Note: the PDK is modified. The flow below ran on ASAP7 with modified .lib files, in which the cells' delays, pin capacitances and power were randomly rescaled. The results are therefore not those of the original ASAP7. The other PDK files (.lef, .gds, wire RC) are unchanged.

### src/rtl/snn_aer_pkg.sv
// rtl/snn_aer_pkg.sv - shared AER link types and constants
package snn_aer_pkg;

   localparam int AER_ADDR_BITS = 10;

   // Address the encoder emits during its reset sequence; the link treats it as ordinary data
   localparam logic [AER_ADDR_BITS-1:0] AER_RST_ADDR = 10'h1FF;

   typedef enum logic [1:0] {
      IDLE   = 2'd0,
      REQ_UP = 2'd1,
      REQ_DN = 2'd2
   } aer_tx_state_t;

   // Width of a counter that must reach timeout-1; a disabled timeout still gets one bit
   function automatic int tmo_cnt_bits(input int timeout);
      return (timeout <= 0) ? 1 : $clog2(timeout + 1);
   endfunction

endpackage

### src/rtl/sync_2ff.sv
// rtl/sync_2ff.sv - generic two-flop synchroniser with asynchronous reset
module sync_2ff #(
   parameter int WIDTH = 1
) (
   input  logic             CLK,
   input  logic             RST,
   input  logic [WIDTH-1:0] d_i,
   output logic [WIDTH-1:0] q_o
);

   logic [WIDTH-1:0] meta_q;
   logic [WIDTH-1:0] sync_q;

   // Two back-to-back flops give the first stage a full cycle to resolve
   always_ff @(posedge CLK or posedge RST) begin
      if (RST) begin
         meta_q <= '0;
         sync_q <= '0;
      end else begin
         meta_q <= d_i;
         sync_q <= meta_q;
      end
   end

   assign q_o = sync_q;

endmodule

### src/rtl/aer_tx_ctrl.sv
// rtl/aer_tx_ctrl.sv - captures encoder AER indices and sends them over a 4-phase REQ/ACK link
module aer_tx_ctrl
   import snn_aer_pkg::*;
#(
   parameter int ADDR_BITS   = AER_ADDR_BITS,
   parameter int ACK_TIMEOUT = 1024,
   parameter int CNT_BITS    = 16
) (
   input  logic                 CLK,
   input  logic                 RST,
   input  logic [ADDR_BITS-1:0] NEXT_INDEX,
   input  logic                 FOUND_NEXT_INDEX,
   output logic                 AERIN_CTRL_BUSY,
   output logic [ADDR_BITS-1:0] AERIN_ADDR,
   output logic                 AERIN_REQ,
   input  logic                 AERIN_ACK,
   input  logic                 CLR_ERR,
   output logic                 TIMEOUT_ERR,
   output logic                 DROP_ERR,
   output logic [CNT_BITS-1:0]  EVENT_CNT
);

   localparam int TMO_BITS = tmo_cnt_bits(ACK_TIMEOUT);
   localparam int TMO_LAST = (ACK_TIMEOUT > 0) ? ACK_TIMEOUT - 1 : 0;
   localparam bit TMO_EN   = (ACK_TIMEOUT > 0);

   aer_tx_state_t        state_q, state_d;
   logic                 ack_s;
   logic                 found_q;
   logic                 strobe;
   logic                 accept;
   logic                 timeout;
   logic                 tmo_set;
   logic                 drop_set;
   logic                 done;
   logic                 req_q, req_d;
   logic [TMO_BITS-1:0]  tmo_q, tmo_d;
   logic [ADDR_BITS-1:0] addr_q, addr_d;
   logic [CNT_BITS-1:0]  cnt_q, cnt_d;
   logic                 tmo_err_q, tmo_err_d;
   logic                 drop_err_q, drop_err_d;

   sync_2ff #(
      .WIDTH (1)
   ) u_ack_sync (
      .CLK (CLK),
      .RST (RST),
      .d_i (AERIN_ACK),
      .q_o (ack_s)
   );

   // Only the first cycle of a 1-2 cycle strobe counts as a new index
   assign strobe   = FOUND_NEXT_INDEX & ~found_q;
   assign accept   = strobe & (state_q == IDLE);
   assign drop_set = strobe & (state_q != IDLE);
   assign timeout  = TMO_EN && (tmo_q == TMO_BITS'(TMO_LAST));

   // Handshake sequencing; ACK is only ever looked at after synchronisation
   always_comb begin
      state_d = state_q;
      tmo_set = 1'b0;
      done    = 1'b0;
      case (state_q)
         IDLE: begin
            if (accept) state_d = REQ_UP;
         end
         REQ_UP: begin
            if (ack_s) begin
               state_d = REQ_DN;
            end else if (timeout) begin
               state_d = IDLE;
               tmo_set = 1'b1;
            end
         end
         REQ_DN: begin
            if (!ack_s) begin
               state_d = IDLE;
               done    = 1'b1;
            end else if (timeout) begin
               state_d = IDLE;
               tmo_set = 1'b1;
            end
         end
         default: state_d = IDLE;
      endcase
      req_d = (state_d == REQ_UP);
   end

   // Datapath next-state: address latch, counters and sticky flags (set beats clear)
   always_comb begin
      addr_d = accept ? NEXT_INDEX : addr_q;
      cnt_d  = done ? cnt_q + CNT_BITS'(1) : cnt_q;
      if (state_d != state_q) begin
         tmo_d = '0;
      end else if (state_q != IDLE) begin
         tmo_d = tmo_q + TMO_BITS'(1);
      end else begin
         tmo_d = '0;
      end
      tmo_err_d  = tmo_set  ? 1'b1 : (CLR_ERR ? 1'b0 : tmo_err_q);
      drop_err_d = drop_set ? 1'b1 : (CLR_ERR ? 1'b0 : drop_err_q);
   end

   // All state drops immediately on reset, abandoning any handshake in flight
   always_ff @(posedge CLK or posedge RST) begin
      if (RST) begin
         state_q    <= IDLE;
         found_q    <= 1'b0;
         req_q      <= 1'b0;
         tmo_q      <= '0;
         addr_q     <= '0;
         cnt_q      <= '0;
         tmo_err_q  <= 1'b0;
         drop_err_q <= 1'b0;
      end else begin
         state_q    <= state_d;
         found_q    <= FOUND_NEXT_INDEX;
         req_q      <= req_d;
         tmo_q      <= tmo_d;
         addr_q     <= addr_d;
         cnt_q      <= cnt_d;
         tmo_err_q  <= tmo_err_d;
         drop_err_q <= drop_err_d;
      end
   end

   // Busy covers the accept cycle combinationally so the encoder never issues into a full link
   assign AERIN_CTRL_BUSY = (state_q != IDLE) | accept;
   assign AERIN_ADDR      = addr_q;
   assign AERIN_REQ       = req_q;
   assign TIMEOUT_ERR     = tmo_err_q;
   assign DROP_ERR        = drop_err_q;
   assign EVENT_CNT       = cnt_q;

endmodule

### config.mk
export PLATFORM = asap7
export DESIGN_NAME = aer_tx_ctrl
export DESIGN_NICKNAME = d
export VERILOG_FILES = /design/src/rtl/snn_aer_pkg.sv /design/src/rtl/sync_2ff.sv /design/src/rtl/aer_tx_ctrl.sv
export SDC_FILE = /design/constraint.sdc
export NUM_CORES = 1
export LEC_CHECK = 0
export CAP_MARGIN = 20
export CELL_PAD_IN_SITES_DETAIL_PLACEMENT = 1
export CELL_PAD_IN_SITES_GLOBAL_PLACEMENT = 2
export CORE_MARGIN = 1.2
export CORE_UTILIZATION = 45
export CORNER = TC
export DETAILED_ROUTE_END_ITERATION = 10
export DONT_BUFFER_PORTS = 1
export PLACE_DENSITY = 0.86
export SYNTH_ARGS = -nofsm -noshare
export SYNTH_HDL_FRONTEND = slang
export SYNTH_SLANG_ARGS = --single-unit
export TC_NLDM_LIB_FILES = /design/modified/asap7sc7p5t_AO_RVT_TT_nldm_211120.lib /design/modified/asap7sc7p5t_INVBUF_RVT_TT_nldm_220122.lib /design/modified/asap7sc7p5t_OA_RVT_TT_nldm_211120.lib /design/modified/asap7sc7p5t_SIMPLE_RVT_TT_nldm_211120.lib /design/modified/asap7sc7p5t_SEQ_RVT_TT_nldm_220123.lib
### constraint.sdc
# times in ps, capacitances in fF
create_clock -name CLK -period 410 [get_ports CLK]
set_input_delay 82 -clock CLK [delete_from_list [all_inputs] [get_ports CLK]]
set_output_delay 82 -clock CLK [all_outputs]
set_load 2 [all_outputs]
### asap7_excerpts/config.mk
# Some lines of asap7/config.mk
# A value set with ?= is a default, which the design's own settings replace.
export DONT_USE_CELLS          = *x1p*_ASAP7* *xp*_ASAP7*
export DONT_USE_CELLS          += SDF* ICG*
export IO_PLACER_H             ?= M4
export IO_PLACER_V             ?= M5
export MIN_ROUTING_LAYER       ?= M2
export MIN_CLK_ROUTING_LAYER   ?= M4
export MAX_ROUTING_LAYER       ?= M7
### asap7_excerpts/tech.lef
# Some lines of asap7/lef/asap7_tech_1x_201209.lef
LAYER M2
  TYPE ROUTING ;
  DIRECTION HORIZONTAL ;
  WIDTH 0.018 ;
  PITCH 0.045 0.036 ;
END M2
LAYER M3
  TYPE ROUTING ;
  DIRECTION VERTICAL ;
  PITCH 0.036 ;
  WIDTH 0.018 ;
END M3
LAYER M4
  TYPE ROUTING ;
  DIRECTION HORIZONTAL ;
  PITCH 0.048 ;
  WIDTH 0.024 ;
END M4
LAYER M5
  TYPE ROUTING ;
  DIRECTION VERTICAL ;
  PITCH 0.048 ;
  WIDTH 0.024 ;
END M5
LAYER M6
  TYPE ROUTING ;
  DIRECTION HORIZONTAL ;
  PITCH 0.064 ;
  WIDTH 0.032 ;
END M6
LAYER M7
  TYPE ROUTING ;
  DIRECTION VERTICAL ;
  PITCH 0.064 ;
  WIDTH 0.032 ;
  TYPE ROUTING ;
  DIRECTION VERTICAL ;
END M7
# Some lines of asap7/lef/asap7sc7p5t_28_R_1x_220121a.lef
SITE asap7sc7p5t
  CLASS CORE ;
  SIZE 0.054 BY 0.270 ;
END asap7sc7p5t
### asap7_excerpts/setRC.tcl
# Some lines of asap7/setRC.tcl
# kohm/um and fF/um, for estimates until the routed wires are extracted.
set_layer_rc -layer M2 -resistance 4.62311E-02 -capacitance 1.84542E-01
set_layer_rc -layer M3 -resistance 3.63251E-02 -capacitance 1.53955E-01
set_layer_rc -layer M4 -resistance 2.03083E-02 -capacitance 1.89434E-01
set_layer_rc -layer M5 -resistance 1.93005E-02 -capacitance 1.71593E-01
set_layer_rc -layer M6 -resistance 1.18619E-02 -capacitance 1.76146E-01
set_layer_rc -layer M7 -resistance 1.25311E-02 -capacitance 1.47030E-01
set_wire_rc -signal -resistance 3.23151E-02 -capacitance 1.73323E-01
set_wire_rc -clock -resistance 5.13971E-02 -capacitance 1.44549E-01
### asap7_excerpts/modified/cells.lib
/* modified .lib (not the original values) */
/* An excerpt, not the whole library; the values are the modified ones that the flow read. It holds,
   for a selection of cell families, the type with the most instances after synthesis of the first
   run. It also covers part of the worst setup path after layout of the first run. Delay tables are
   given for some arcs of that path, cut to the rows and columns near its slews and loads. Of an
   arc's conditions, only those that set its delay on the path are kept. The other tables are
   samples, cut to their first index points. Units and nominal conditions, the same in each file,
   are given once. Everything else is left out. */
/* /design/modified/asap7sc7p5t_AO_RVT_TT_nldm_211120.lib (modified) */
library (asap7sc7p5t_AO_RVT_TT_nldm_211120) {
  delay_model : table_lookup;
  capacitive_load_unit (1,ff);
  leakage_power_unit : "1pW";
  time_unit : "1ps";
  voltage_unit : "1V";
  nom_voltage : 0.7;
  lu_table_template (delay_template_7x7_x1) {
    variable_1 : input_net_transition;
    variable_2 : total_output_net_capacitance;
  }
  cell (AO22x1_ASAP7_75t_R) {
    area : 0.13122;
    leakage_power () {
      value : 76.7725;
    }
    pin (Y) {
      direction : output;
      function : "(A1 * A2) + (B1 * B2)";
      max_capacitance : 46.08;
      timing () {
        related_pin : "A1";
        timing_sense : positive_unate;
        timing_type : combinational;
        cell_rise (delay_template_7x7_x1) {
          index_1 ("5, 10, 20");
          index_2 ("0.72, 1.44, 2.88");
          values ( \
            "15.3112, 17.9258, 22.4923", \
            "16.1737, 18.7865, 23.3529", \
            "17.8554, 20.4622, 25.0307" \
          );
        }
      }
    }
    pin (A1) {
      direction : input;
      capacitance : 0.41808;
    }
    pin (A2) {
      direction : input;
      capacitance : 0.457605;
    }
    pin (B1) {
      direction : input;
      capacitance : 0.444564;
    }
    pin (B2) {
      direction : input;
      capacitance : 0.474255;
    }
  }
}
/* /design/modified/asap7sc7p5t_INVBUF_RVT_TT_nldm_220122.lib (modified) */
library (asap7sc7p5t_INVBUF_RVT_TT_nldm_211120) {
  lu_table_template (delay_template_7x7_x1) {
    variable_1 : input_net_transition;
    variable_2 : total_output_net_capacitance;
  }
  power_lut_template (power_template_7x7_x1) {
    variable_1 : input_transition_time;
    variable_2 : total_output_net_capacitance;
  }
  cell (BUFx2_ASAP7_75t_R) {
    area : 0.0729;
    leakage_power () {
      value : 102.319;
    }
    pin (Y) {
      direction : output;
      function : "A";
      max_capacitance : 92.16;
      timing () {
        related_pin : "A";
        timing_sense : positive_unate;
        timing_type : combinational;
        cell_rise (delay_template_7x7_x1) {
          index_1 ("5, 10");
          index_2 ("1.44, 2.88, 5.76");
          values ( \
            "9.5979, 11.477, 14.8632", \
            "10.6054, 12.445, 15.8933" \
          );
        }
      }
    }
    pin (A) {
      direction : input;
      capacitance : 0.486194;
    }
  }
  cell (INVx1_ASAP7_75t_R) {
    area : 0.04374;
    leakage_power () {
      value : 32.7416;
    }
    pin (Y) {
      direction : output;
      function : "!A";
      max_capacitance : 46.08;
      timing () {
        related_pin : "A";
        timing_sense : negative_unate;
        timing_type : combinational;
        cell_rise (delay_template_7x7_x1) {
          index_1 ("5, 10");
          index_2 ("0.72, 1.44");
          values ( \
            "3.45357, 4.92063", \
            "4.34968, 5.80795" \
          );
        }
      }
      internal_power () {
        related_pin : "A";
        rise_power (power_template_7x7_x1) {
          index_1 ("5, 10, 20");
          index_2 ("0.72, 1.44");
          values ( \
            "0.132518, 0.135985", \
            "0.126698, 0.129969", \
            "0.124658, 0.126726" \
          );
        }
      }
    }
    pin (A) {
      direction : input;
      capacitance : 0.471145;
    }
  }
}
/* /design/modified/asap7sc7p5t_OA_RVT_TT_nldm_211120.lib (modified) */
library (asap7sc7p5t_OA_RVT_TT_nldm_211120) {
  lu_table_template (delay_template_7x7_x1) {
    variable_1 : input_net_transition;
    variable_2 : total_output_net_capacitance;
  }
  cell (OA21x2_ASAP7_75t_R) {
    area : 0.10206;
    leakage_power () {
      value : 140.479;
    }
    pin (Y) {
      direction : output;
      function : "(A1 * B) + (A2 * B)";
      max_capacitance : 92.16;
      timing () {
        related_pin : "A1";
        timing_sense : positive_unate;
        timing_type : combinational;
        cell_rise (delay_template_7x7_x1) {
          index_1 ("5, 10, 20");
          index_2 ("1.44, 2.88");
          values ( \
            "13.883, 16.3104", \
            "14.8841, 17.3098", \
            "17.0628, 19.4517" \
          );
        }
      }
    }
    pin (A1) {
      direction : input;
      capacitance : 0.477028;
    }
    pin (A2) {
      direction : input;
      capacitance : 0.503006;
    }
    pin (B) {
      direction : input;
      capacitance : 0.492482;
    }
  }
}
/* /design/modified/asap7sc7p5t_SIMPLE_RVT_TT_nldm_211120.lib (modified) */
library (asap7sc7p5t_SIMPLE_RVT_TT_nldm_211120) {
  lu_table_template (delay_template_7x7_x1) {
    variable_1 : input_net_transition;
    variable_2 : total_output_net_capacitance;
  }
  power_lut_template (power_template_7x7_x1) {
    variable_1 : input_transition_time;
    variable_2 : total_output_net_capacitance;
  }
  cell (AND3x1_ASAP7_75t_R) {
    area : 0.08748;
    leakage_power () {
      value : 91.6916;
    }
    pin (Y) {
      direction : output;
      function : "(A * B * C)";
      max_capacitance : 46.08;
      timing () {
        related_pin : "A";
        timing_sense : positive_unate;
        timing_type : combinational;
        cell_rise (delay_template_7x7_x1) {
          index_1 ("5, 10");
          index_2 ("0.72, 1.44");
          values ( \
            "11.1706, 13.0997", \
            "11.8315, 13.7846" \
          );
        }
      }
    }
    pin (A) {
      direction : input;
      capacitance : 0.424624;
    }
    pin (B) {
      direction : input;
      capacitance : 0.398171;
    }
    pin (C) {
      direction : input;
      capacitance : 0.397649;
    }
  }
  cell (NAND2x1_ASAP7_75t_R) {
    area : 0.08748;
    leakage_power () {
      value : 50.1795;
    }
    pin (Y) {
      direction : output;
      function : "(!A) + (!B)";
      max_capacitance : 46.08;
      timing () {
        related_pin : "A";
        timing_sense : negative_unate;
        timing_type : combinational;
        cell_rise (delay_template_7x7_x1) {
          index_1 ("5, 10");
          index_2 ("0.72, 1.44, 2.88");
          values ( \
            "6.95266, 8.93867, 12.8123", \
            "8.10197, 10.1532, 14.0139" \
          );
        }
      }
    }
    pin (A) {
      direction : input;
      capacitance : 0.92087;
    }
    pin (B) {
      direction : input;
      capacitance : 0.921008;
    }
  }
  cell (NOR2x1_ASAP7_75t_R) {
    area : 0.08748;
    leakage_power () {
      value : 44.3139;
    }
    pin (Y) {
      direction : output;
      function : "(!A * !B)";
      max_capacitance : 46.08;
      timing () {
        related_pin : "A";
        timing_sense : negative_unate;
        timing_type : combinational;
        cell_rise (delay_template_7x7_x1) {
          index_1 ("5, 10");
          index_2 ("0.72, 1.44");
          values ( \
            "8.9263, 11.6247", \
            "10.3724, 13.0921" \
          );
        }
      }
    }
    pin (A) {
      direction : input;
      capacitance : 1.01137;
    }
    pin (B) {
      direction : input;
      capacitance : 1.02735;
    }
  }
  cell (OR3x1_ASAP7_75t_R) {
    area : 0.08748;
    leakage_power () {
      value : 87.92;
    }
    pin (Y) {
      direction : output;
      function : "(A) + (B) + (C)";
      max_capacitance : 46.08;
    }
    pin (A) {
      direction : input;
      capacitance : 0.621084;
    }
    pin (B) {
      direction : input;
      capacitance : 0.580715;
    }
    pin (C) {
      direction : input;
      capacitance : 0.581015;
    }
  }
  cell (OR5x1_ASAP7_75t_R) {
    area : 0.11664;
    pin (Y) {
      direction : output;
      function : "(A) + (B) + (C) + (D) + (E)";
      max_capacitance : 46.08;
      timing () {
        related_pin : "D";
        timing_sense : positive_unate;
        timing_type : combinational;
        cell_fall (delay_template_7x7_x1) {
          index_1 ("40, 80");
          index_2 ("0.72, 1.44");
          values ( \
            "49.8542, 54.257", \
            "55.1489, 59.6659" \
          );
        }
      }
      timing () {
        related_pin : "E";
        timing_sense : positive_unate;
        timing_type : combinational;
        cell_fall (delay_template_7x7_x1) {
          index_1 ("5, 10, 20");
          index_2 ("5.76, 11.52, 23.04");
          values ( \
            "67.0223, 86.9264, 123.959", \
            "68.0922, 87.9891, 125.018", \
            "69.9177, 89.8331, 126.863" \
          );
        }
      }
    }
    pin (A) {
      direction : input;
      capacitance : 0.542494;
    }
    pin (B) {
      direction : input;
      capacitance : 0.49315;
    }
    pin (C) {
      direction : input;
      capacitance : 0.491406;
    }
    pin (D) {
      direction : input;
      capacitance : 0.492068;
    }
    pin (E) {
      direction : input;
      capacitance : 0.531241;
    }
  }
  cell (TIEHIx1_ASAP7_75t_R) {
    area : 0.04374;
    leakage_power () {
      value : 0.938211;
    }
    pin (H) {
      direction : output;
      function : "1";
    }
  }
  cell (XNOR2x2_ASAP7_75t_R) {
    area : 0.16038;
    leakage_power () {
      value : 196.326;
    }
    pin (Y) {
      direction : output;
      function : "(A * B) + (!A * !B)";
      max_capacitance : 92.16;
      timing () {
        related_pin : "B";
        timing_sense : negative_unate;
        timing_type : combinational;
        when : "!A";
        cell_rise (delay_template_7x7_x1) {
          index_1 ("10, 20, 40");
          index_2 ("1.44, 2.88, 5.76");
          values ( \
            "19.9241, 22.1219, 26.1472", \
            "21.9239, 24.1384, 28.1646", \
            "25.2382, 27.4507, 31.4753" \
          );
        }
      }
      internal_power () {
        related_pin : "B";
        when : "!A";
        rise_power (power_template_7x7_x1) {
          index_1 ("5, 10");
          index_2 ("1.44, 2.88");
          values ( \
            "0.357474, 0.363196", \
            "0.354584, 0.360069" \
          );
        }
      }
    }
    pin (A) {
      direction : input;
      capacitance : 0.885116;
    }
    pin (B) {
      direction : input;
      capacitance : 0.855717;
    }
  }
}
/* /design/modified/asap7sc7p5t_SEQ_RVT_TT_nldm_220123.lib (modified) */
library (asap7sc7p5t_SEQ_RVT_TT_nldm_220123) {
  lu_table_template (delay_template_7x7) {
    variable_1 : input_net_transition;
    variable_2 : total_output_net_capacitance;
  }
  power_lut_template (passive_power_template_7x1) {
    variable_1 : input_transition_time;
  }
  cell (DFFASRHQNx1_ASAP7_75t_R) {
    area : 0.37908;
    leakage_power () {
      value : 216.416;
    }
    pin (QN) {
      direction : output;
      function : "IQN";
      max_capacitance : 46.08;
      timing () {
        related_pin : "CLK";
        timing_sense : non_unate;
        timing_type : rising_edge;
        cell_fall (delay_template_7x7) {
          index_1 ("20, 40, 80");
          index_2 ("1.44, 2.88");
          values ( \
            "58.1595, 66.5217", \
            "63.3713, 71.736", \
            "70.9321, 79.2991" \
          );
        }
      }
    }
    pin (CLK) {
      direction : input;
      capacitance : 0.425867;
      internal_power () {
        when : "(!D * !RESETN * !SETN * !QN)";
        rise_power (passive_power_template_7x1) {
          index_1 ("5, 10");
          values ( \
            "0.18424, 0.182235" \
          );
        }
      }
    }
    pin (D) {
      direction : input;
      capacitance : 0.516745;
    }
    pin (RESETN) {
      direction : input;
      capacitance : 0.680607;
    }
    pin (SETN) {
      direction : input;
      capacitance : 0.993094;
    }
    ff (IQN,IQNN) {
      clear : "!SETN";
      clocked_on : "CLK";
      next_state : "!D";
      preset : "!RESETN";
    }
  }
}
The following results are with the modified .lib, not the original.
# Yosys cells after proc, flatten, opt, wreduce, memory -nomap -nowiden
# Cells that the tools add are included.
# totals
ram_bits,0
word_cells,42
out_inout_bits,30
input_bits,15
mem_count,0
latch_bits,0
mem_bits_ro,0
reg_bits,45
# classes
bitwise_logic,5
shifts,0
mul,0
n_mux,16
div_mod_pow,0
addsub,2
n_lt_le_gt_ge,0
n_eq_ne,5
reduce_logical,4
# op_table
op,count
two-way mux 11 bit,2
"adder 16 x 1 -> 16 bit, second input constant",1
"adder 11 x 1 -> 11 bit, second input constant",1
"equality test 11 x 10 -> 1 bit, second input constant",1
two-way mux 1 bit,8
two-way mux 2 bit,4
case mux 2 bit (3 select lines),1
nonzero test 2 bit,3
"equality test 2 x 1 -> 1 bit, second input constant",2
AND 1 bit,3
"equality test 2 bit, second input constant",1
logical NOT 2 bit,1
!= test 2 bit,1
case mux 1 bit (2 select lines),1
inverter 1 bit,1
OR 1 bit,1

# Logic depth before layout (Yosys ltp)
# Gate-level depths: netlist of the first run.
# depth
depth_word,7
ltp_mapped,6
mapped_depth_nobuf,4

# Cells and area by module
# A second synthesis of the first run with hierarchy kept.
# unflattened
hier_cells,196
area_unflattened_um2,29.976
# modules_own_cells
module,instances,cells_per_inst,seq_area_each_um2,area_each_um2
aer_tx_ctrl,1,190,15.921,28.956
sync_2ff,1,6,0.758,1.021

# Least setup slack after synthesis of the first run
# No wires, ideal clock.
# synth_timing
path_type,register -> register
startpoint,"reg cnt_q[6], in the netlist EVENT_CNT[6]"
endpoint,"reg cnt_q[15], in the netlist EVENT_CNT[15]"
path_stages_with_launch,5
synth_period_minus_slack_ps,235.2
t_required_ps,392.5
setup_slack_ps,174.8
t_arrival_ps,217.7
setup_time_ps,17.5
path_buffers,0
path_cell_list,DFFASRHQNx1 OR3x1 OR5x1 OR4x1 XNOR2x1
# synth_between
elab_chain_cells,1
# synth_rtl
item,line,source
start: declaration,aer_tx_ctrl.sv:39,"logic [CNT_BITS-1:0] cnt_q, cnt_d;"
start signal: assignment,aer_tx_ctrl.sv:121,cnt_q <= cnt_d;
adder 16 x 1 -> 16 bit,aer_tx_ctrl.sv:92,cnt_d = done ? cnt_q + CNT_BITS'(1) : cnt_q;
# No other way between the ends.
# A chain may end at the register's enable or synchronous reset.

# Worst setup path in the final report of the first run
# layout_timing
startpoint,"reg cnt_q[2], in the netlist EVENT_CNT[2]"
endpoint,"reg cnt_q[11], in the netlist EVENT_CNT[11]"
# The elaborated chain is that of the path after synthesis.

# Cells and area after synthesis of the first run, for the excerpt's cell types
# synth_cells_by_type
cell,count,area_um2
DFFASRHQNx1,44,16.680
INVx1,36,1.575
NAND2x1,16,1.400
OA21x2,13,1.327
AND3x1,11,0.962
BUFx2,11,0.802
XNOR2x2,9,1.443
OR3x1,8,0.700
OR5x1,5,0.583
NOR2x1,2,0.175
AO22x1,1,0.131
TIEHIx1,1,0.044
types not in the excerpt (12),34,3.878
total,191,29.699

# Cell delays on the worst setup path of the routed design of the first run
# Extracted parasitics: loads include the wires, and delays are computed at the effective capacitance, not at the whole load.
# layout_path_start
path_type,register -> register
launch_clock_arrival_ps,28.4
# layout_arcs
cell,arc,edge_in_out,wire_delay_in_ps,input_slew_ps,output_load_fF,cell_delay_ps
DFFASRHQNx1,CLK->QN,rise->fall,0.0,20.5,2.77,65.9
OR4x1,B->Y,fall->fall,0.1,34.6,0.74,39.8
OR5x1,E->Y,fall->fall,0.1,13.7,9.22,80.2
OR5x1,D->Y,fall->fall,0.8,75.0,0.84,55.2
XNOR2x2,B->Y,fall->rise,0.1,17.0,0.67,20.1
# layout_path_end
t_arrival_ps,290.8
t_required_ps,423.4
setup_slack_ps,132.6

The following results are with the modified .lib, not the original.
==> qor.yml, run 1 <==
status: "complete, no violations"
wirelength_um: 503
portBuffers: 0
antenna_left: 0
io_pins: 45
grt_pass1_vias: 1674
crit_path_end_kind: "flop"
first_pass_iters: 2
synth-xor-area-share: 0.0825
yosys_most_used_dff: "DFFASRHQNx1"
slew_headroom: 0.506
setup_viol: 0
synth_area_per_cell_sq_um: 0.155
grt_use_total: 0.0591
clock-sinks: 44
grt_pass1_wl_um: 825
place.gp.congestion: 0.511
dp_hpwl_um: 396
hold_ws_ps: 37.5
leakage_nw: 15.5
cts_hold_buf: 0
dpl_cell_area_sq_um: 32.7
slew_viol_final: 0
numCtsBuffers: 5
crit_fanout: 11
cts_setup_buffers: 0
rows: 29
cts_root_buffer: "BUFx2"
postSynthCellCount: 191
synth_area_sq_um: 29.7
grt_max_degree: 25
core-area_sq_um: 63.0
syn_to_final_growth_pct: 12.0
die_y_um: 10.5
fill_cells: 439
start_util: 0.471
yosysWarnings: 1
crit_required_ps: 423
htree_levels: 2
tightestPinTransition_ps: 158
synth_compound_area_frac: 0.0805
critPathMaxStageDelay_ps: 80
cts.clk_slew.worst_paths_ps: 21
hold_path_class: "in2reg"
finalInstanceArea_sq_um: 33.3
ys_async_sr_fraction: 1.00
worst_ep_arrival_time_ps: 291
dp_slack_ps: 138
synth_comb_area_leader: "simple AND/OR/NAND/NOR gates"
finClkSkew_ps: 3.38
fin_setup_tns_ps: 0
layout.nets: 245
startpoint_type: "flop"
ir_drop_mv: 1.77
period_share: 0.677
drc: 0
cts_resized: 0
largest_reg_flops: 16
yosys.cell_types.count: 24
drv_cap: 0
worst-setup-path-type: "reg2reg"
via_count: 1713
num_antenna_cells: 0
rsz0062_at_grt: "no"
cp_slowest_cell: "OR5x1"
path_cells: "OR4x1 -> OR5x1 -> OR5x1 -> XNOR2x2"
p_per_area_nw_per_um2: 6430
dieWidth_um: 10.5
cts_buffer_depth: 2
synth-simple-area-share: 0.191
drive_gt1_frac: 0.195
synth_seq_cells: 44
overflow: 0
clkLatencyLatePin_ps: 29
hold_violations: 0
setup_ws_ps: 133
dr.first_iter.drc_count: 30
routedWlPerCell_um: 1.74
via_per_inst: 5.93
fin_cells: 289
dieArea_sq_um: 111
max_freq_ghz: 3.60
cts_tree: "done"
path_common_cell: "OR5x1"
yosysSeqAreaShare: 0.562
synth_fa_ha_area_frac: 0
dpl.cell_count: 281
period_minus_slack_ps: 277
==> worst max-delay path, delay by kind of cell, from the launching register on <==
| family | cells | cell delay (ps) |
|---|---|---|
| AND/OR/NAND/NOR | 3 | 175 |
| flip-flops | 1 | 66 |
| XOR/XNOR | 1 | 20 |
==> area by class of cell <==
class | count | area, sq um | share of cell area
repair buffers | 1 | 0.321 | 0.00964
clock inverters | 3 | 0.204 | 0.00613
tie cells | 44 | 1.92 | 0.0578
flip-flops and latches | 44 | 16.7 | 0.501
well taps | 58 | 1.69 | 0.0508
multi-input cells | 98 | 10.5 | 0.316
clock buffers | 5 | 0.365 | 0.0110
inverters | 36 | 1.57 | 0.0473
==> power by group <==
| group | internal (mW) | switching, mW | total (mW) |
|---|---|---|---|
| sequential | 0.0790 | 0.0146 | 0.0937 |
| combinational | 0.0317 | 0.0366 | 0.0683 |
| clock | 0.0142 | 0.0377 | 0.0519 |
| total | 0.125 | 0.0889 | 0.214 |
==> path summary, 6_finish.rpt <==
path	start	endpoint	cells after the start	slack [ps]
worst min-delay path	FOUND_NEXT_INDEX	found_q$_DFF_PP0_	0	37
worst max register to register	EVENT_CNT[2]$_DFFE_PP0P_	EVENT_CNT[11]$_DFFE_PP0P_	4	133
max in group asynchronous	RST	EVENT_CNT[1]$_DFFE_PP0P_	2	304
worst min register to register	u_ack_sync.meta_q$_DFF_PP0_	u_ack_sync.q_o$_DFF_PP0_	1	38
min in group asynchronous	RST	EVENT_CNT[14]$_DFFE_PP0P_	1	53
worst max-delay path	EVENT_CNT[2]$_DFFE_PP0P_	EVENT_CNT[11]$_DFFE_PP0P_	4	133
==> kinds of logic after synthesis <==
kind of cell           count (synthesis)
AND/OR/NAND/NOR                       61
XOR/XNOR                              15
other                                  1
AO/OA/AOI/OAI                         22
flip-flops                            44
buffers and inverters                 48
==> layout by cell type, fill, tap and decap left out <==
master,n
DFFASRHQNx1,44
TIEHIx1,44
INVx1,36
NAND2x1,16
OA21x2,13
AND3x1,11
XNOR2x2,9
OR3x1,8
AND2x2,7
OR4x1,6
OR5x1,5
OAI21x1,5
BUFx2,5
OR2x2,4
XNOR2x1,3
XOR2x2,3
NOR2x1,2
INVx3,2
AND5x1,1
OAI22x1,1
AO22x1,1
NOR3x1,1
AO21x1,1
AO32x1,1
INVx2,1
BUFx16f,1
==> synth_stat cells (4+ instances only) <==
cell type / instances / area, sq um
AND2x2: 7 / 0.612
AND3x1: 11 / 0.962
BUFx2: 11 / 0.802
DFFASRHQNx1: 44 / 16.7
INVx1: 36 / 1.57
NAND2x1: 16 / 1.40
OA21x2: 13 / 1.33
OAI21x1: 5 / 0.583
OR2x2: 4 / 0.350
OR3x1: 8 / 0.700
OR4x1: 6 / 0.612
OR5x1: 5 / 0.583
XNOR2x2: 9 / 1.44
==> metal layers <==
metal / GRT usage / up-vias / wire length, um / part of all wire
M7: 0 / - / 0 / 0
M2: 0.126 / 992 / 197 / 0.39
M4: 0.0322 / 20 / 48 / 0.095
M5: 0.0197 / 0 / 19 / 0.038
M3: 0.113 / 74 / 237 / 0.47
M1: - / 627 / - / -
M6: 0 / 0 / 0 / 0
==> through the flow <==
stage               total power, mW   util
floorplan                     0.156      -
global placement              0.162  0.514
detailed placement            0.165  0.519
CTS                           0.217  0.528
global route                  0.226  0.528
finish                        0.214  0.528
Note: power is estimated with default switching activity, not from simulation.
==> run 2: changes to the inputs <==
Settings changed: CORE_UTILIZATION 45 to 42, PLACE_DENSITY 0.86 to 0.81.
Clock period 410 ps to 290 ps, I/O delays scaled along.
The following results are with the modified .lib, not the original.
==> qor.yml, run 2 (synthesis gave the netlist of run 1 again) <==
p_sw_frac: 0.393
max_freq_ghz: 4.05
rsz0062_at_grt: "no"
p_sw_mw: 0.128
p_per_area_nw_per_um2: 9620
path_cells: "OR3x1 -> OR5x1 -> OR4x1 -> XNOR2x1"
cts_hold_buf: 0
via_per_inst: 5.80
dp_hpwl_um: 366
cts_tree: "done"
clkLatencyLatePin_ps: 29
cp_slowest_cell: "DFFASRHQNx1"
grt_use_total: 0.0526
grt_pass1_vias: 1592
rows: 30
sequentialPowerShare: 0.406
crit_path_end_kind: "flop"
cts_resized: 0
drv_cap: 0
core-area_sq_um: 67.4
start_util: 0.441
period_minus_slack_ps: 247
syn_to_final_growth_pct: 13.7
fin_setup_tns_ps: 0
num_antenna_cells: 0
hold_ws_ps: 12.9
final_cell_mix: "DFFASRHQNx1, TIEHIx1, INVx1, NAND2x1, OA21x2"
critPathMaxStageDelay_ps: 71
cts.clk_slew.worst_paths_ps: 22
die_y_um: 10.8
setup_viol: 0
slew_headroom: 0.755
finClkSkew_ps: 3.03
ir_drop_mv: 1.96
slew_viol_final: 0
worst_ep_arrival_time_ps: 261
cts_root_buffer: "BUFx2"
cts_buffer_depth: 2
grt_pass1_wl_um: 768
grt_max_degree: 28
worst-setup-path-type: "reg2reg"
dr.first_iter.drc_count: 68
hold_violations: 0
drc: 0
critPathLaunch: "EVENT_CNT[6]$_DFFE_PP0P_"
leakage_nw: 16.1
tightestPinTransition_ps: 78.4
status: "complete, no violations"
place.gp.congestion: 0.521
dieArea_sq_um: 117
period_share: 0.852
startpoint_type: "flop"
min-delay-start: "FOUND_NEXT_INDEX"
io_pins: 45
via_count: 1700
portBuffers: 0
layout.nets: 247
clock_power_share: 0.297
largest_reg_flops: 16
dieWidth_um: 10.8
numCtsBuffers: 5
hold_path_class: "in2reg"
routedWlPerCell_um: 1.63
clock-sinks: 44
p_int_mw: 0.197
first_pass_iters: 2
wirelength_um: 479
antenna_left: 0
overflow: 0
htree_levels: 2
crit_fanout: 5
drive_gt1_frac: 0.202
combPwrFrac: 0.296
crit_required_ps: 304
worst_r2r_startpoint: "EVENT_CNT[6]$_DFFE_PP0P_"
cts_setup_buffers: 0
run 2: cell count changes in the layout (fill, tap and decap cells not counted):
cell     delta
INVx4       +1
BUFx3       +2
BUFx16f     +1
INVx2       -1
INVx3       -1
run 2: final cells by class:
type / instances / area (sq um)
Timing Repair Buffer: 3 / 0.496
Inverter: 36 / 1.57
Fill cell: 426 / 33.6
Tie cell: 44 / 1.92
Multi-Input combinational cell: 98 / 10.5
Tap cell: 60 / 1.75
Clock inverter: 2 / 0.160
Clock buffer: 6 / 0.685
Sequential cell: 44 / 16.7
run 2: path summary, 6_finish.rpt:
kind | end | slack, ps | depth (start not counted)
setup / recovery | EVENT_CNT[15]$_DFFE_PP0P_ | 43 | 4
max in group asynchronous | u_ack_sync.q_o$_DFF_PP0_ | 218 | 2
setup reg to reg | EVENT_CNT[15]$_DFFE_PP0P_ | 43 | 4
min in group asynchronous | EVENT_CNT[15]$_DFFE_PP0P_ | 24 | 1
hold / removal | found_q$_DFF_PP0_ | 13 | 0
hold reg to reg | u_ack_sync.q_o$_DFF_PP0_ | 37 | 1
run 2: power by group through the flow:
stage | Combinational [mW] | Clock [mW] | Sequential, mW
final | 0.0964 | 0.0966 | 0.132
after global routing | 0.103 | 0.105 | 0.134
after global placement | 0.0957 | 0 | 0.135
after CTS | 0.0982 | 0.0998 | 0.132
after detailed placement | 0.0978 | 0 | 0.135
after floorplan | 0.0883 | 0 | 0.132
run 2: per-layer routing:
layer	track usage	wire (um)	vias to the layer above
M1	-	-	632
M2	0.121	193	970
M3	0.0942	211	73
M4	0.0248	46	25
M5	0.0198	26	0
M6	0	0	0
M7	0	0	-
run 2: through the flow:
| stage | util | power (mW) | worst slack (ps) | std cells | cell area (sq um) |
|---|---|---|---|---|---|
| after floorplan | - | 0.221 | 54.8 | 234 | 31.6 |
| after detailed placement | 0.489 | 0.233 | 46.3 | 285 | 32.9 |
| after global routing | 0.502 | 0.341 | 36.2 | 293 | 33.8 |
| after global placement | 0.484 | 0.230 | 50.0 | 284 | 32.6 |
| after CTS | 0.502 | 0.330 | 41.9 | 293 | 33.8 |
| final | 0.502 | 0.325 | 42.9 | 293 | 33.8 |
run 2: critical path: cells and delay by family (launching register included):
family	cells	cell delay, ps
and+or+nand+nor	3	152
DFF	1	71
xor gates and xnor gates	1	9
==> run 3: changes to the inputs <==
Settings changed: PLACE_DENSITY 0.81 to not set, PLACE_DENSITY_LB_ADDON set to 0.1, SKIP_LAST_GASP set to 1.
The following results are with the modified .lib, not the original.
==> qor.yml, run 3 (synthesis gave the netlist of run 1 again) <==
status: "complete, no violations"
wirelength_um: 511
crit_fanout: 5
drt-m2-wl_um: 189
p_per_area_nw_per_um2: 8950
top_layer_used: "M5"
period_minus_slack_ps: 249
hold_violations: 0
wl_m4_um: 54
dieArea_sq_um: 117
drv_cap: 0
finClkSkew_ps: 3.08
worst_ep_arrival_time_ps: 261
tightestPinTransition_ps: 91.4
rows: 30
cts_resized: 0
drc: 0
ir_drop_mv: 2.02
final_cell_mix: "DFFASRHQNx1, TIEHIx1, INVx1, NAND2x1, OA21x2"
syn_to_final_growth_pct: 12.5
num_antenna_cells: 0
largest_reg_flops: 16
antenna_left: 0
place.gp.congestion: 0.519
dr.first_iter.drc_count: 56
clock-sinks: 44
via_per_inst: 6.00
drive_gt1_frac: 0.198
overflow: 0
fin_setup_tns_ps: 0
numCtsBuffers: 5
grt_pass1_wl_um: 832
slew_headroom: 0.715
path_buf_inv: 0
worst-setup-path-type: "reg2reg"
crit_path_end_kind: "flop"
io_pins: 45
period_share: 0.858
dp_slack_ps: 46.3
leakage_nw: 15.7
dieWidth_um: 10.8
cts_root_buffer: "BUFx2"
core-area_sq_um: 67.4
grt_max_degree: 25
cts.clk_slew.worst_paths_ps: 21
cts_hold_buf: 0
die_y_um: 10.8
cts_buffer_depth: 2
path_cells: "OR3x1 -> OR5x1 -> OR4x1 -> XNOR2x1"
crit_required_ps: 302
via_count: 1753
start_util: 0.441
startpoint_type: "flop"
clkLatencyLatePin_ps: 29
routedWlPerCell_um: 1.75
setup_viol: 0
dr_wl_m3_um: 248
rsz0062_at_grt: "no"
slew_viol_final: 0
cts_setup_buffers: 0
layout.nets: 247
cts_tree: "done"
grt_pass1_vias: 1792
critical_path.top_delay_family: "simple AND/OR/NAND/NOR gates"
dp_hpwl_um: 389
fill_cells: 440
first_pass_iters: 2
cp_slowest_cell: "DFFASRHQNx1"
htree_levels: 2
grt_use_total: 0.0556
max_freq_ghz: 4.02
critPathMaxStageDelay_ps: 70
hold_path_class: "in2reg"
setup_ws_ps: 41.2
portBuffers: 0
## run 3: worst paths after layout
path | start | cells after the start | end | slack (ps)
worst min register to register | u_ack_sync.meta_q$_DFF_PP0_ | 1 | u_ack_sync.q_o$_DFF_PP0_ | 38
worst max register to register | EVENT_CNT[6]$_DFFE_PP0P_ | 4 | EVENT_CNT[15]$_DFFE_PP0P_ | 41
worst max-delay path | EVENT_CNT[6]$_DFFE_PP0P_ | 4 | EVENT_CNT[15]$_DFFE_PP0P_ | 41
worst min-delay path | AERIN_ACK | 0 | u_ack_sync.meta_q$_DFF_PP0_ | 13
min in group asynchronous | RST | 1 | AERIN_ADDR[7]$_DFFE_PP0P_ | 30
max in group asynchronous | RST | 2 | EVENT_CNT[7]$_DFFE_PP0P_ | 210
## run 3: final cells by class
type / instances / area [sq um] / area share
multi-input combinational: 98 / 10.5 / 0.315
sequential: 44 / 16.7 / 0.499
inverter: 36 / 1.57 / 0.0471
tie: 44 / 1.92 / 0.0576
clock buffer: 5 / 0.365 / 0.0109
timing repair buffer: 3 / 0.496 / 0.0148
tap: 60 / 1.75 / 0.0524
clock inverter: 2 / 0.117 / 0.00349
## run 3: report_power, final
group	switching, mW	internal [mW]	total, mW
logic	0.0508	0.0453	0.0961
clock network	0.0519	0.0182	0.0701
registers	0.0212	0.112	0.133
total	0.124	0.175	0.299
## run 3: routing by layer
metal	global-route usage	vias up
M7	0	-
M6	0	0
M5	0.0162	0
M4	0.0276	26
M3	0.114	87
M2	0.113	1009
M1	-	631
## run 3: stage by stage
| step | cell area (sq um) | util | power, mW | std cells | hold WS (ps) |
|---|---|---|---|---|---|
| after floorplan | 31.6 | - | 0.221 | 234 | 37.8 |
| after global placement | 32.6 | 0.484 | 0.230 | 284 | 38.8 |
| after detailed placement | 32.9 | 0.489 | 0.233 | 285 | 38.8 |
| after CTS | 33.4 | 0.496 | 0.303 | 292 | 13.5 |
| after global routing | 33.4 | 0.496 | 0.316 | 292 | 9.75 |
| final | 33.4 | 0.496 | 0.299 | 292 | 13.4 |
## run 3: worst reg2reg max path, delay by kind of cell, from the launching register on
family	cells	stage delay (ps)
flops	1	70
xor+xnor	1	10
simple gates	3	154
